<file path="config.mk">
export PLATFORM = ihp-sg13g2
export DESIGN_NAME = jtag_tdo_mux
export DESIGN_NICKNAME = d
export VERILOG_FILES = /design/src/rtl/jtag_tdo_mux.sv
export SDC_FILE = /design/constraint.sdc
export NUM_CORES = 1
export LEC_CHECK = 0
export BUFFER_PORTS_ARGS = -buffer_cell sg13g2_buf_2
export CAP_MARGIN = 20
export CORE_AREA = 18 18 81 84
export DETAILED_ROUTE_END_ITERATION = 7
export DIE_AREA = 0 0 99 102
export SLEW_MARGIN = 20
export SYNTH_ARGS = -nofsm -noshare
export SYNTH_HDL_FRONTEND = slang
export SYNTH_SLANG_ARGS = --single-unit
</file>
<file path="constraint.sdc">
create_clock -name TCK -period 1 [get_ports TCK]
set_clock_uncertainty 0.05 [all_clocks]
set_input_delay 0.1 -clock TCK [delete_from_list [all_inputs] [get_ports TCK]]
set_output_delay 0.1 -clock TCK [all_outputs]
set_load 0.01 [all_outputs]
</file>
<file path="src/rtl/jtag_tdo_mux.sv">
// jtag_tdo_mux: TDO output stage for the JTAG TAP.
// Selects the IR or one of NUM_DR data-register channels onto TDO.
// Selected channels get a captured {ahb_busy, ahb_error} status prefix,
// sent ahead of the DR data. The external DR shift is held off while the
// prefix is going out.
// TDO/TDO_oe are registered on the falling edge of TCK. The block also keeps
// a saturating per-session shift counter and a sticky illegal-select flag.
//
// Ports:
//   TCK, TRST         TAP clock, asynchronous active-low reset
//   tlr_reset         synchronous clear (Test-Logic-Reset)
//   capture_dr        TAP in Capture-DR (loads status prefix, zeroes counter)
//   dr_shift/ir_shift TAP in Shift-DR / Shift-IR
//   instr_out         IR serial output bit
//   dr_sel            decoded DR channel select
//   dr_out            per-channel DR serial output bits
//   ahb_busy/error    AHB status sampled at Capture-DR
//   TDO, TDO_oe       registered serial output and output enable
//   dr_shift_gate     combinational shift enable for the external DRs
//   shift_cnt         bits shifted in the current DR session (saturating)
//   sel_err           sticky illegal-select / illegal-state flag
module jtag_tdo_mux #(
    parameter int unsigned       NUM_DR      = 4,
    parameter int unsigned       SEL_W       = (NUM_DR > 1) ? $clog2(NUM_DR) : 1,
    // The status field is fixed to {ahb_busy, ahb_error}, so this must stay 2.
    parameter int unsigned       STATUS_W    = 2,
    parameter logic [NUM_DR-1:0] PREFIX_MASK = NUM_DR'(4'b0100),
    parameter int unsigned       CNT_W       = 8
) (
    input  logic              TCK,
    input  logic              TRST,
    input  logic              tlr_reset,
    input  logic              capture_dr,
    input  logic              dr_shift,
    input  logic              ir_shift,
    input  logic              instr_out,
    input  logic [SEL_W-1:0]  dr_sel,
    input  logic [NUM_DR-1:0] dr_out,
    input  logic              ahb_busy,
    input  logic              ahb_error,
    output logic              TDO,
    output logic              TDO_oe,
    output logic              dr_shift_gate,
    output logic [CNT_W-1:0]  shift_cnt,
    output logic              sel_err
);

    localparam int unsigned SEL_SPAN = 1 << SEL_W;
    localparam int unsigned PRE_W    = $clog2(STATUS_W + 1);

    logic [STATUS_W-1:0] status_sr;
    logic [PRE_W-1:0]    pre_left;
    logic [SEL_SPAN-1:0] dr_out_pad;
    logic [SEL_SPAN-1:0] mask_pad;
    logic                sel_ok;
    logic                prefix_active;
    logic                dr_only_shift;
    logic                next_bit;

    // Pad to the full select range so out-of-range selects index real (zero) bits.
    assign dr_out_pad = SEL_SPAN'(dr_out);
    assign mask_pad   = SEL_SPAN'(PREFIX_MASK);

    assign sel_ok        = ({1'b0, dr_sel} < (SEL_W + 1)'(NUM_DR));
    assign prefix_active = (pre_left != '0);
    assign dr_only_shift = dr_shift & ~ir_shift;

    // External DRs hold during the prefix so no data bit is lost.
    assign dr_shift_gate = dr_only_shift & ~prefix_active;

    // TDO source; IR wins when both shift states are (illegally) high.
    always_comb begin
        next_bit = 1'b0;
        if (ir_shift) begin
            next_bit = instr_out;
        end else if (dr_shift && prefix_active) begin
            next_bit = status_sr[0];
        end else if (dr_shift && sel_ok) begin
            next_bit = dr_out_pad[dr_sel];
        end
    end

    // Rising-edge state: status prefix, session counter, sticky error.
    always_ff @(posedge TCK or negedge TRST) begin
        if (!TRST) begin
            status_sr <= '0;
            pre_left  <= '0;
            shift_cnt <= '0;
            sel_err   <= 1'b0;
        end else if (tlr_reset) begin
            status_sr <= '0;
            pre_left  <= '0;
            shift_cnt <= '0;
            sel_err   <= 1'b0;
        end else begin
            if (capture_dr) begin
                // ahb_error in the LSB so it goes out first.
                status_sr <= STATUS_W'({ahb_busy, ahb_error});
                pre_left  <= mask_pad[dr_sel] ? PRE_W'(STATUS_W) : '0;
                shift_cnt <= '0;
            end else if (dr_only_shift) begin
                if (shift_cnt != {CNT_W{1'b1}}) begin
                    shift_cnt <= shift_cnt + CNT_W'(1);
                end
                if (prefix_active) begin
                    status_sr <= status_sr >> 1;
                    pre_left  <= pre_left - PRE_W'(1);
                end
            end
            if (dr_shift && (!sel_ok || ir_shift)) begin
                sel_err <= 1'b1;
            end
        end
    end

    // Falling-edge output register: bit stays valid across the next rising edge.
    always_ff @(negedge TCK or negedge TRST) begin
        if (!TRST) begin
            TDO    <= 1'b0;
            TDO_oe <= 1'b0;
        end else if (tlr_reset) begin
            TDO    <= 1'b0;
            TDO_oe <= 1'b0;
        end else begin
            TDO    <= next_bit;
            TDO_oe <= ir_shift | dr_shift;
        end
    end

endmodule

</file>
==> results of run 1 <==
## worst max-delay path, delay by kind of cell (launching register included)
family / cells / cell delay [ns]
simple gates: 2 / 0.20
flops: 1 / 0.20
compound gates: 2 / 0.22
## layer usage
| layer | GRT usage | vias up | share of wire |
|---|---|---|---|
| Metal1 | - | 442 | - |
| Metal2 | 0.134 | 354 | 0.62 |
| Metal3 | 0.0591 | 15 | 0.35 |
| Metal4 | 0 | 0 | 0.031 |
| Metal5 | 0 | - | 0 |
## cells in the mapped netlist, drive strengths merged
library cell	count	area, µm²
nor2	18	134
dfrbpq	15	735
nor3	7	63.5
o21ai	7	63.5
inv	5	27.2
nand2	5	36.3
a21oi	4	36.3
nor2b	4	39.9
a22oi	3	32.5
mux2	3	54.4
nand3	3	27.2
or2	3	27.2
and3	2	25.4
nand3b	2	25.4
nand4	2	21.8
a221oi	1	14.5
and2	1	9.07
and4	1	14.5
buf	1	7.26
nand2b	1	9.07
nor4	1	21.8
## final timing paths
kind                           endpoint  cells after the start
max                                 TDO                      4
min                        status_sr[1]                      3
max reg2reg                         TDO                      4
min reg2reg                     sel_err                      2
max in group asynchronous   pre_left[1]                      3
min in group asynchronous  shift_cnt[2]                      2
## layout make-up
type | count | area, µm²
fill | 252 | 2060
sequential | 15 | 738
multi-input combinational | 68 | 671
timing repair buffer | 52 | 443
clock buffer | 7 | 59.9
inverter | 4 | 21.8
clock inverter | 3 | 16.3
## sequential cells by signal (all words and copies together) (netlist names)
register   cells
status_sr      2
TDO_oe         1
TDO            1
pre_left       2
sel_err        1
shift_cnt      8
## power groups by stage
| stage | combinational, W | sequential, W | clock [W] |
|---|---|---|---|
| 2_1_floorplan | 0.0000345 | 0.000842 | 0.0000119 |
| 3_3_place_gp | 0.0000949 | 0.000840 | 0.0000119 |
| 3_5_place_dp | 0.0000976 | 0.000840 | 0.0000119 |
| 4_1_cts | 0.0000992 | 0.000829 | 0.000286 |
| 5_1_grt | 0.000116 | 0.000828 | 0.000323 |
| 6_report | 0.000105 | 0.000829 | 0.000279 |
## kinds of logic after synthesis
family | count (synthesis)
AO/OA/AOI/OAI | 15
multiplexers | 3
flip-flops | 15
buffers and inverters | 6
AND/OR/NAND/NOR | 50
## cell usage in the layout, fill, tap and decap left out, drive strengths merged, types with 2 or more instances in the layout
cell type  Yosys  layout
nor2b          4       4
nand2          5       5
nor2          18      18
buf            1      58
nor3           7       7
mux2           3       3
dfrbpq        15      15
nand3          3       3
inv            5       7
a21oi          4       4
nand4          2       2
a22oi          3       3
and3           2       2
o21ai          7       7
or2            3       3
nand3b         2       2
## per-stage QoR
step                      hold WS [ns]  setup slack [ns]  setup TNS [ns]
after floorplan                  0.103            -0.238          -0.238
after global placement           0.197            -0.225          -0.261
after detailed placement         0.200            -0.283          -0.324
after CTS                      0.00986            -0.258          -0.476
after global routing            0.0398            -0.305          -0.635
final                           0.0714            -0.274          -0.466
## what timing repair did
item	4_1_cts	5_1_grt
cloned	0	0
hold endpoints to repair	0	1
pin swaps	2	6
setup buffers	1	1
gates resized for setup	2	3
setup endpoints to repair	3	3
hold buffers	0	1
==> results_dict.tcl, run 1 <==
set metrics [dict create \
    status "finished, violations left" \
    violations "setup timing" \
    synth_compound_area_frac 0.103 \
    dieArea_mm2 0.0101 \
    p_total_w 0.00121 \
    swShare 0.168 \
    drt-metal2-wl_um 1960 \
    max-slew-margin-rel 0.897 \
    port_buffers 26 \
    muxShareOfSynthArea 0.0382 \
    cts_root_buffer "buf_2" \
    synthCells 89 \
    clk_latency_ns 0.18 \
    fp.dieW_um 99 \
    postRouteAntennaNets 0 \
    placed_area_mm2 0.00183 \
    startpoint "pre_left[1]" \
    cts_sinks 15 \
    synthSimpleGateAreaFrac 0.319 \
    io-pin-count 27 \
    antenna_found_initial 0 \
    drive_gt1_frac 0.275 \
    grt_pass1_wl_um 4950 \
    worstMarginPinSlew_ns 0.258 \
    grt_max_degree 9 \
    clkPwrFrac 0.230 \
    globalRouteOverflowTotal 0 \
    utilization 0.486 \
    die_h_um 102 \
    power.switching_w 0.000204 \
    critical-path-slowest-cell "dfrbpq_2" \
    synth_comb_area_leader "simple AND/OR/NAND/NOR gates" \
    rsz0062_at_grt "yes" \
    pwr-share-comb 0.087 \
    area_growth_syn_to_layout_pct 36.8 \
    intPower_w 0.00101 \
    rows 17 \
    startpoint_type "register" \
    finalSetupViolations 3 \
    slowest_delay_ns 0.20 \
    hold_viol 0 \
    drt_iter0_markers 42 \
    hold_class "in2reg" \
    dr_wl_metal4_um 97 \
    max-vdd-ir-drop_uv 2940 \
    ys_ff_latch 15 \
    reg2reg_from "pre_left[1]" \
    grt_usage 0.0463 \
    antenna_cells 0 \
    vias 811 \
    cts_tree "done" \
    seq_area_frac_synth 0.515 \
    crit_fanout 3 \
    clk_pin_slew_ns 0.05 \
    clock_path_buffers 2 \
    dr.pass1.iters 4 \
    wl_metal3_um 1090 \
    yosys.area_share.xor_xnor 0 \
    post_drt_wl_per_cell_um 21.1 \
    drv_fanout 0 \
    cts-buffers-inserted 5 \
    timing.final.ws_setup_ns -0.274 \
    final_area_mm2 0.00195 \
    rrSetupSlack_ns -0.27 \
    final_cells 149 \
    yosys_warnings 1 \
    viasPerCell 5.44 \
    routed_wl_um 3150 \
    ys_types 23 \
    syn-num-nets 104 \
    nets 163 \
    synthesis.area_mm2 0.00143 \
    htreeDepth 2 \
    slew_viol_final 0 \
    cp.arrival_ns 0.79 \
    maxCapViolations 0 \
    tap_cells 0 \
    crit_path_cell_trace "or2_1 -> nor2_2 -> a22oi_1 -> a221oi_1" \
    dp_hpwl_um 2500 \
    critical_path_class "reg2reg" \
    min_from "ahb_busy" \
    core_mm2 0.00401 \
    place_congestion 0.453 \
    dp.cells 137 \
    first_global_vias 838 \
    drc 0 \
    leakage_nw 136 \
    cp_data_required_time_ns 0.51 \
    end_kind "register" \
    p_per_area_mw_per_mm2 622 \
    initial_utilization 0.356 \
    seqPwrFrac 0.684 \
    syn_area_per_cell_um2 16.0 \
]
Note: power is estimated with default switching activity, not from simulation.
==> run 2, diff against run 1 <==
==> constraint.sdc (replaced) <==
create_clock -name TCK -period 1.1 [get_ports TCK]
set_clock_uncertainty 0.05 [all_clocks]
set_input_delay 0.11 -clock TCK [delete_from_list [all_inputs] [get_ports TCK]]
set_output_delay 0.11 -clock TCK [all_outputs]
set_load 0.01 [all_outputs]
==> run 2 against run 1 <==
  * The flow still finishes with violations (setup timing)
  * Clock power down 8.6%
  * Die area stayed put
  * Non-clock buffer count is 6 lower
  * Design area decreased by 3.5%
  * Count of clock-buffer cells in the layout unchanged
  * Worst setup slack improved by 0.089 ns
  * Hold slack better by 0.0091 ns
  * Flip-flop and latch count unchanged
  * Via count is 5.4% lower
==> results_dict.tcl, run 2 (synthesis gave the netlist of run 1 again) <==
set metrics [dict create \
    drc 0 \
    final_cells 143 \
    max-vdd-ir-drop_uv 2270 \
    leakage_nw 138 \
    viasPerCell 5.36 \
    finalSetupViolations 3 \
    grt_usage 0.0427 \
    rsz0062_at_grt "yes" \
    routed_wl_um 2920 \
    pwr-share-comb 0.080 \
    layout_common_cells "buf_2, buf_1, nor2_1, dfrbpq_1" \
    antenna_cells 0 \
    cts_sinks 15 \
    post_drt_wl_per_cell_um 20.4 \
    timing.final.ws_setup_ns -0.184 \
    first_global_vias 770 \
    globalRouteOverflowTotal 0 \
    worstMarginPinSlew_ns 0.201 \
    cp.arrival_ns 0.75 \
    drv_fanout 0 \
    vias 767 \
    critical_path_class "reg2reg" \
    setup_tns_ns -0.298 \
    hold_viol 0 \
    initial_utilization 0.356 \
    place_congestion 0.452 \
    rows 17 \
    area_growth_syn_to_layout_pct 31.9 \
    maxCapViolations 0 \
    cp_top_family "flip-flops" \
    port_buffers 26 \
    clock_path_buffers 2 \
    utilization 0.469 \
    postRouteAntennaNets 0 \
    drive_gt1_frac 0.273 \
    max-slew-margin-rel 0.920 \
    slew_viol_final 0 \
    grt_max_degree 9 \
    largest_reg_flops 8 \
    startpoint_type "register" \
    violations "setup timing" \
    dr.pass1.iters 4 \
    end_kind "register" \
    htreeDepth 2 \
    hold_buffers 0 \
    intPower_w 0.000913 \
    slowest_delay_ns 0.20 \
    holdWs_ns 0.0805 \
    cts_root_buffer "buf_2" \
    cp_num_buf_inv 0 \
    clkPwrFrac 0.232 \
    dp_hpwl_um 2330 \
    top_regs "shift_cnt (8), pre_left (2), status_sr (2)" \
    hold_class "in2reg" \
    dp.cells 131 \
    grt_pass1_wl_um 4590 \
    die_h_um 102 \
    crit_path_cell_trace "or2_1 -> nor2_2 -> a22oi_1 -> a221oi_1" \
    critical-path-slowest-cell "dfrbpq_2" \
    core_mm2 0.00401 \
    cts_tree "done" \
    clk_latency_ns 0.18 \
    antenna_found_initial 0 \
    drt_iter0_markers 32 \
    status "finished, violations left" \
    crit_fanout 3 \
    tap_cells 0 \
    p_per_area_mw_per_mm2 583 \
    final_common_cell "buf_2" \
    cp_data_required_time_ns 0.57 \
    power.switching_w 0.000183 \
    io-pin-count 27 \
    dieArea_mm2 0.0101 \
    nets 157 \
    clk_pin_slew_ns 0.05 \
    top_register "shift_cnt" \
    cts-buffers-inserted 5 \
    seqPwrFrac 0.688 \
    fp.dieW_um 99 \
    swShare 0.167 \
    fillers 259 \
]
## run 2: cell types whose count changed in the layout (fill, tap and decap cells not counted)
| cell | change |
|---|---|
| dlygate4sd3_1 | -1 |
| nor3_1 | +1 |
| nor3_2 | -1 |
| nand2_2 | -1 |
| buf_4 | -1 |
| buf_1 | -5 |
| nand2_1 | +1 |
| buf_2 | +1 |
## run 2: layer usage
| metal | track usage | vias to the layer above | wire length (µm) |
|---|---|---|---|
| Metal5 | 0 | - | 0 |
| Metal4 | 0 | 0 | 17 |
| Metal3 | 0.0572 | 6 | 1050 |
| Metal2 | 0.120 | 333 | 1850 |
| Metal1 | - | 428 | - |
## run 2: cell type report
type / instances / area [µm²] / area share
Sequential cell: 15 / 738 / 0.392
Multi-Input combinational cell: 68 / 660 / 0.351
Timing Repair Buffer: 46 / 385 / 0.204
Clock buffer: 7 / 59.9 / 0.0318
Inverter: 4 / 21.8 / 0.0116
Clock inverter: 3 / 16.3 / 0.00868
## run 2: metrics by stage
stage | setup WS (ns) | power, W | instance area [µm²]
after detailed placement | -0.211 | 0.000861 | 1780
after global placement | -0.175 | 0.000859 | 1780
after global routing | -0.228 | 0.00114 | 1880
after floorplan | -0.188 | 0.000808 | 1430
after CTS | -0.179 | 0.00110 | 1870
final | -0.184 | 0.00110 | 1880
## run 2: what timing repair did
item                       CTS  global route
setup buffers                1             2
setup endpoints to repair    3             4
pin swaps                    1             2
cloned                       0             0
resized for setup            2             1
## run 2: tightest hold or removal path: stages
cell,delay (ns)
buf_2,0.06
a22oi_1,0.08
nor2_1,0.04
## run 2: power by group through the flow
| stage | Sequential, W | Clock [W] | Combinational [W] |
|---|---|---|---|
| 6_report | 0.000754 | 0.000255 | 0.0000872 |
| 5_1_grt | 0.000754 | 0.000295 | 0.0000967 |
| 4_1_cts | 0.000754 | 0.000262 | 0.0000871 |
| 2_1_floorplan | 0.000766 | 0.0000108 | 0.0000313 |
| 3_3_place_gp | 0.000764 | 0.0000108 | 0.0000843 |
| 3_5_place_dp | 0.000764 | 0.0000108 | 0.0000856 |
## run 2: path summary, 6_finish.rpt
check | from | to | slack [ns] | depth (start not counted)
worst max-delay path | pre_left[1] | TDO | -0.18 | 4
worst min-delay path | ahb_busy | status_sr[1] | 0.08 | 3
worst max register to register | pre_left[1] | TDO | -0.18 | 4
worst min register to register | sel_err | sel_err | 0.24 | 2
max in group asynchronous | TRST | TDO_oe | 0.37 | 1
min in group asynchronous | TRST | status_sr[0] | 0.09 | 1
==> run 3, diff against run 2 <==
--- a/config.mk
+++ b/config.mk
@@ -10,6 +10,7 @@
 export CORE_AREA = 18 18 81 84
 export DETAILED_ROUTE_END_ITERATION = 7
 export DIE_AREA = 0 0 99 102
+export RECOVER_POWER = 100
 export SLEW_MARGIN = 20
 export SYNTH_ARGS = -nofsm -noshare
 export SYNTH_HDL_FRONTEND = slang
==> run 3 against run 2 <==
  * The flow still finishes with violations (setup timing)
  * Register-to-register slack hardly changed
  * Count of clock-buffer cells in the layout stayed put
  * Sequential power hardly changed
  * Worst setup slack worse by 0.0033 ns
  * Non-clock buffer count stayed put
  * Combinational power is 2% lower
  * Flip-flop and latch count stayed put
  * Via count is 0.13% lower
  * Die area stayed put
  * Hold slack stayed put
  * Critical path depth stayed put
==> results_dict.tcl, run 3 (synthesis gave the netlist of run 1 again) <==
set metrics [dict create \
    status "finished, violations left" \
    violations "setup timing" \
    antenna_found_initial 0 \
    die_h_um 102 \
    fillers 267 \
    hold_class "in2reg" \
    cts_root_buffer "buf_2" \
    max-vdd-ir-drop_uv 2270 \
    vias 766 \
    place_congestion 0.452 \
    finalSetupViolations 3 \
    cts_tree "done" \
    viasPerCell 5.36 \
    max-slew-margin-rel 0.920 \
    cp_data_required_time_ns 0.57 \
    routed_wl_um 2910 \
    drive_gt1_frac 0.189 \
    critical-path-slowest-cell "dfrbpq_2" \
    p_total_w 0.00109 \
    holdWs_ns 0.0805 \
    drv_fanout 0 \
    leakage_nw 138 \
    cts_sinks 15 \
    clk_pin_slew_ns 0.05 \
    htreeDepth 2 \
    dr.pass1.iters 4 \
    antenna_cells 0 \
    grt_usage 0.0427 \
    layout_common_cells "buf_1, buf_2, nor2_1, dfrbpq_1" \
    hold_viol 0 \
    crit_path_cell_trace "or2_1 -> nor2_2 -> a22oi_1 -> a221oi_1" \
    wl_metal3_um 1050 \
    timing.final.ws_setup_ns -0.187 \
    hold_buffers 0 \
    top_register "shift_cnt" \
    area_growth_syn_to_layout_pct 30.3 \
    clk_latency_ns 0.18 \
    worstMarginPinSlew_ns 0.202 \
    p_per_area_mw_per_mm2 589 \
    postRouteAntennaNets 0 \
    dieArea_mm2 0.0101 \
    dp_slack_ns -0.211 \
    top_regs "shift_cnt (8), pre_left (2), status_sr (2)" \
    io-pin-count 27 \
    globalRouteOverflowTotal 0 \
    port_buffers 26 \
    cts-buffers-inserted 5 \
    end_kind "register" \
    slowest_delay_ns 0.20 \
    rows 17 \
    tap_cells 0 \
    fp.dieW_um 99 \
    startpoint_type "register" \
    clock_path_buffers 2 \
    drt_iter0_markers 37 \
    dr_wl_metal4_um 2 \
    rsz0062_at_grt "yes" \
    critical_path_class "reg2reg" \
    drc 0 \
    first_global_vias 770 \
    largest_reg_flops 8 \
    grt_max_degree 9 \
    initial_utilization 0.356 \
    dp_hpwl_um 2330 \
    final_common_cell "buf_1" \
    grt_pass1_wl_um 4590 \
    core_mm2 0.00401 \
    post_drt_wl_per_cell_um 20.4 \
    nets 157 \
    drt-metal2-wl_um 1870 \
    crit_fanout 3 \
    cp.arrival_ns 0.75 \
    maxCapViolations 0 \
    slew_viol_final 0 \
]
## run 3: repair_timing
item,4_1_cts,5_1_grt
resized for setup,2,1
endpoints found under the setup margin,3,4
pin swaps,1,2
setup buffers,1,2
## run 3: power by group
group / switching (W) / internal [W] / total (W)
combinational: 0.0000426 / 0.0000431 / 0.0000857
clock: 0.000136 / 0.000118 / 0.000254
sequential: 0.00000399 / 0.000750 / 0.000754
## run 3: critical path, delay by kind of cell (launching register included)
kind / cells / cell delay (ns)
flip-flops: 1 / 0.20
AND/OR/NAND/NOR: 2 / 0.19
AO/OA/AOI/OAI: 2 / 0.19
## run 3: cell type report
type	count	area (µm²)	share of cell area
Inverter	4	21.8	0.0117
Multi-Input combinational cell	68	657	0.354
Clock inverter	3	16.3	0.00879
Sequential cell	15	738	0.397
Timing Repair Buffer	46	365	0.196
Clock buffer	7	59.9	0.0322
## run 3: metal layers
layer   track usage  part of all wire
Metal5            0                 0
Metal4            0           0.00069
Metal3       0.0572              0.36
Metal2        0.120              0.64
## run 3: per-stage QoR
stage	cells	util	TNS [ns]	area [µm²]
floorplan	89	-	-0.188	1430
global placement	131	0.444	-0.177	1780
detailed placement	131	0.444	-0.211	1780
CTS	141	0.465	-0.319	1870
global route	143	0.463	-0.445	1860
finish	143	0.463	-0.302	1860
## run 3: final timing paths
kind,startpoint,to,slack (ns),cells past startpoint
worst max-delay path,pre_left[1],TDO,-0.19,4
worst min-delay path,ahb_busy,status_sr[1],0.08,3
worst max register to register,pre_left[1],TDO,-0.19,4
worst min register to register,sel_err,sel_err,0.24,2
max in group asynchronous,TRST,TDO_oe,0.32,1
min in group asynchronous,TRST,status_sr[0],0.14,1
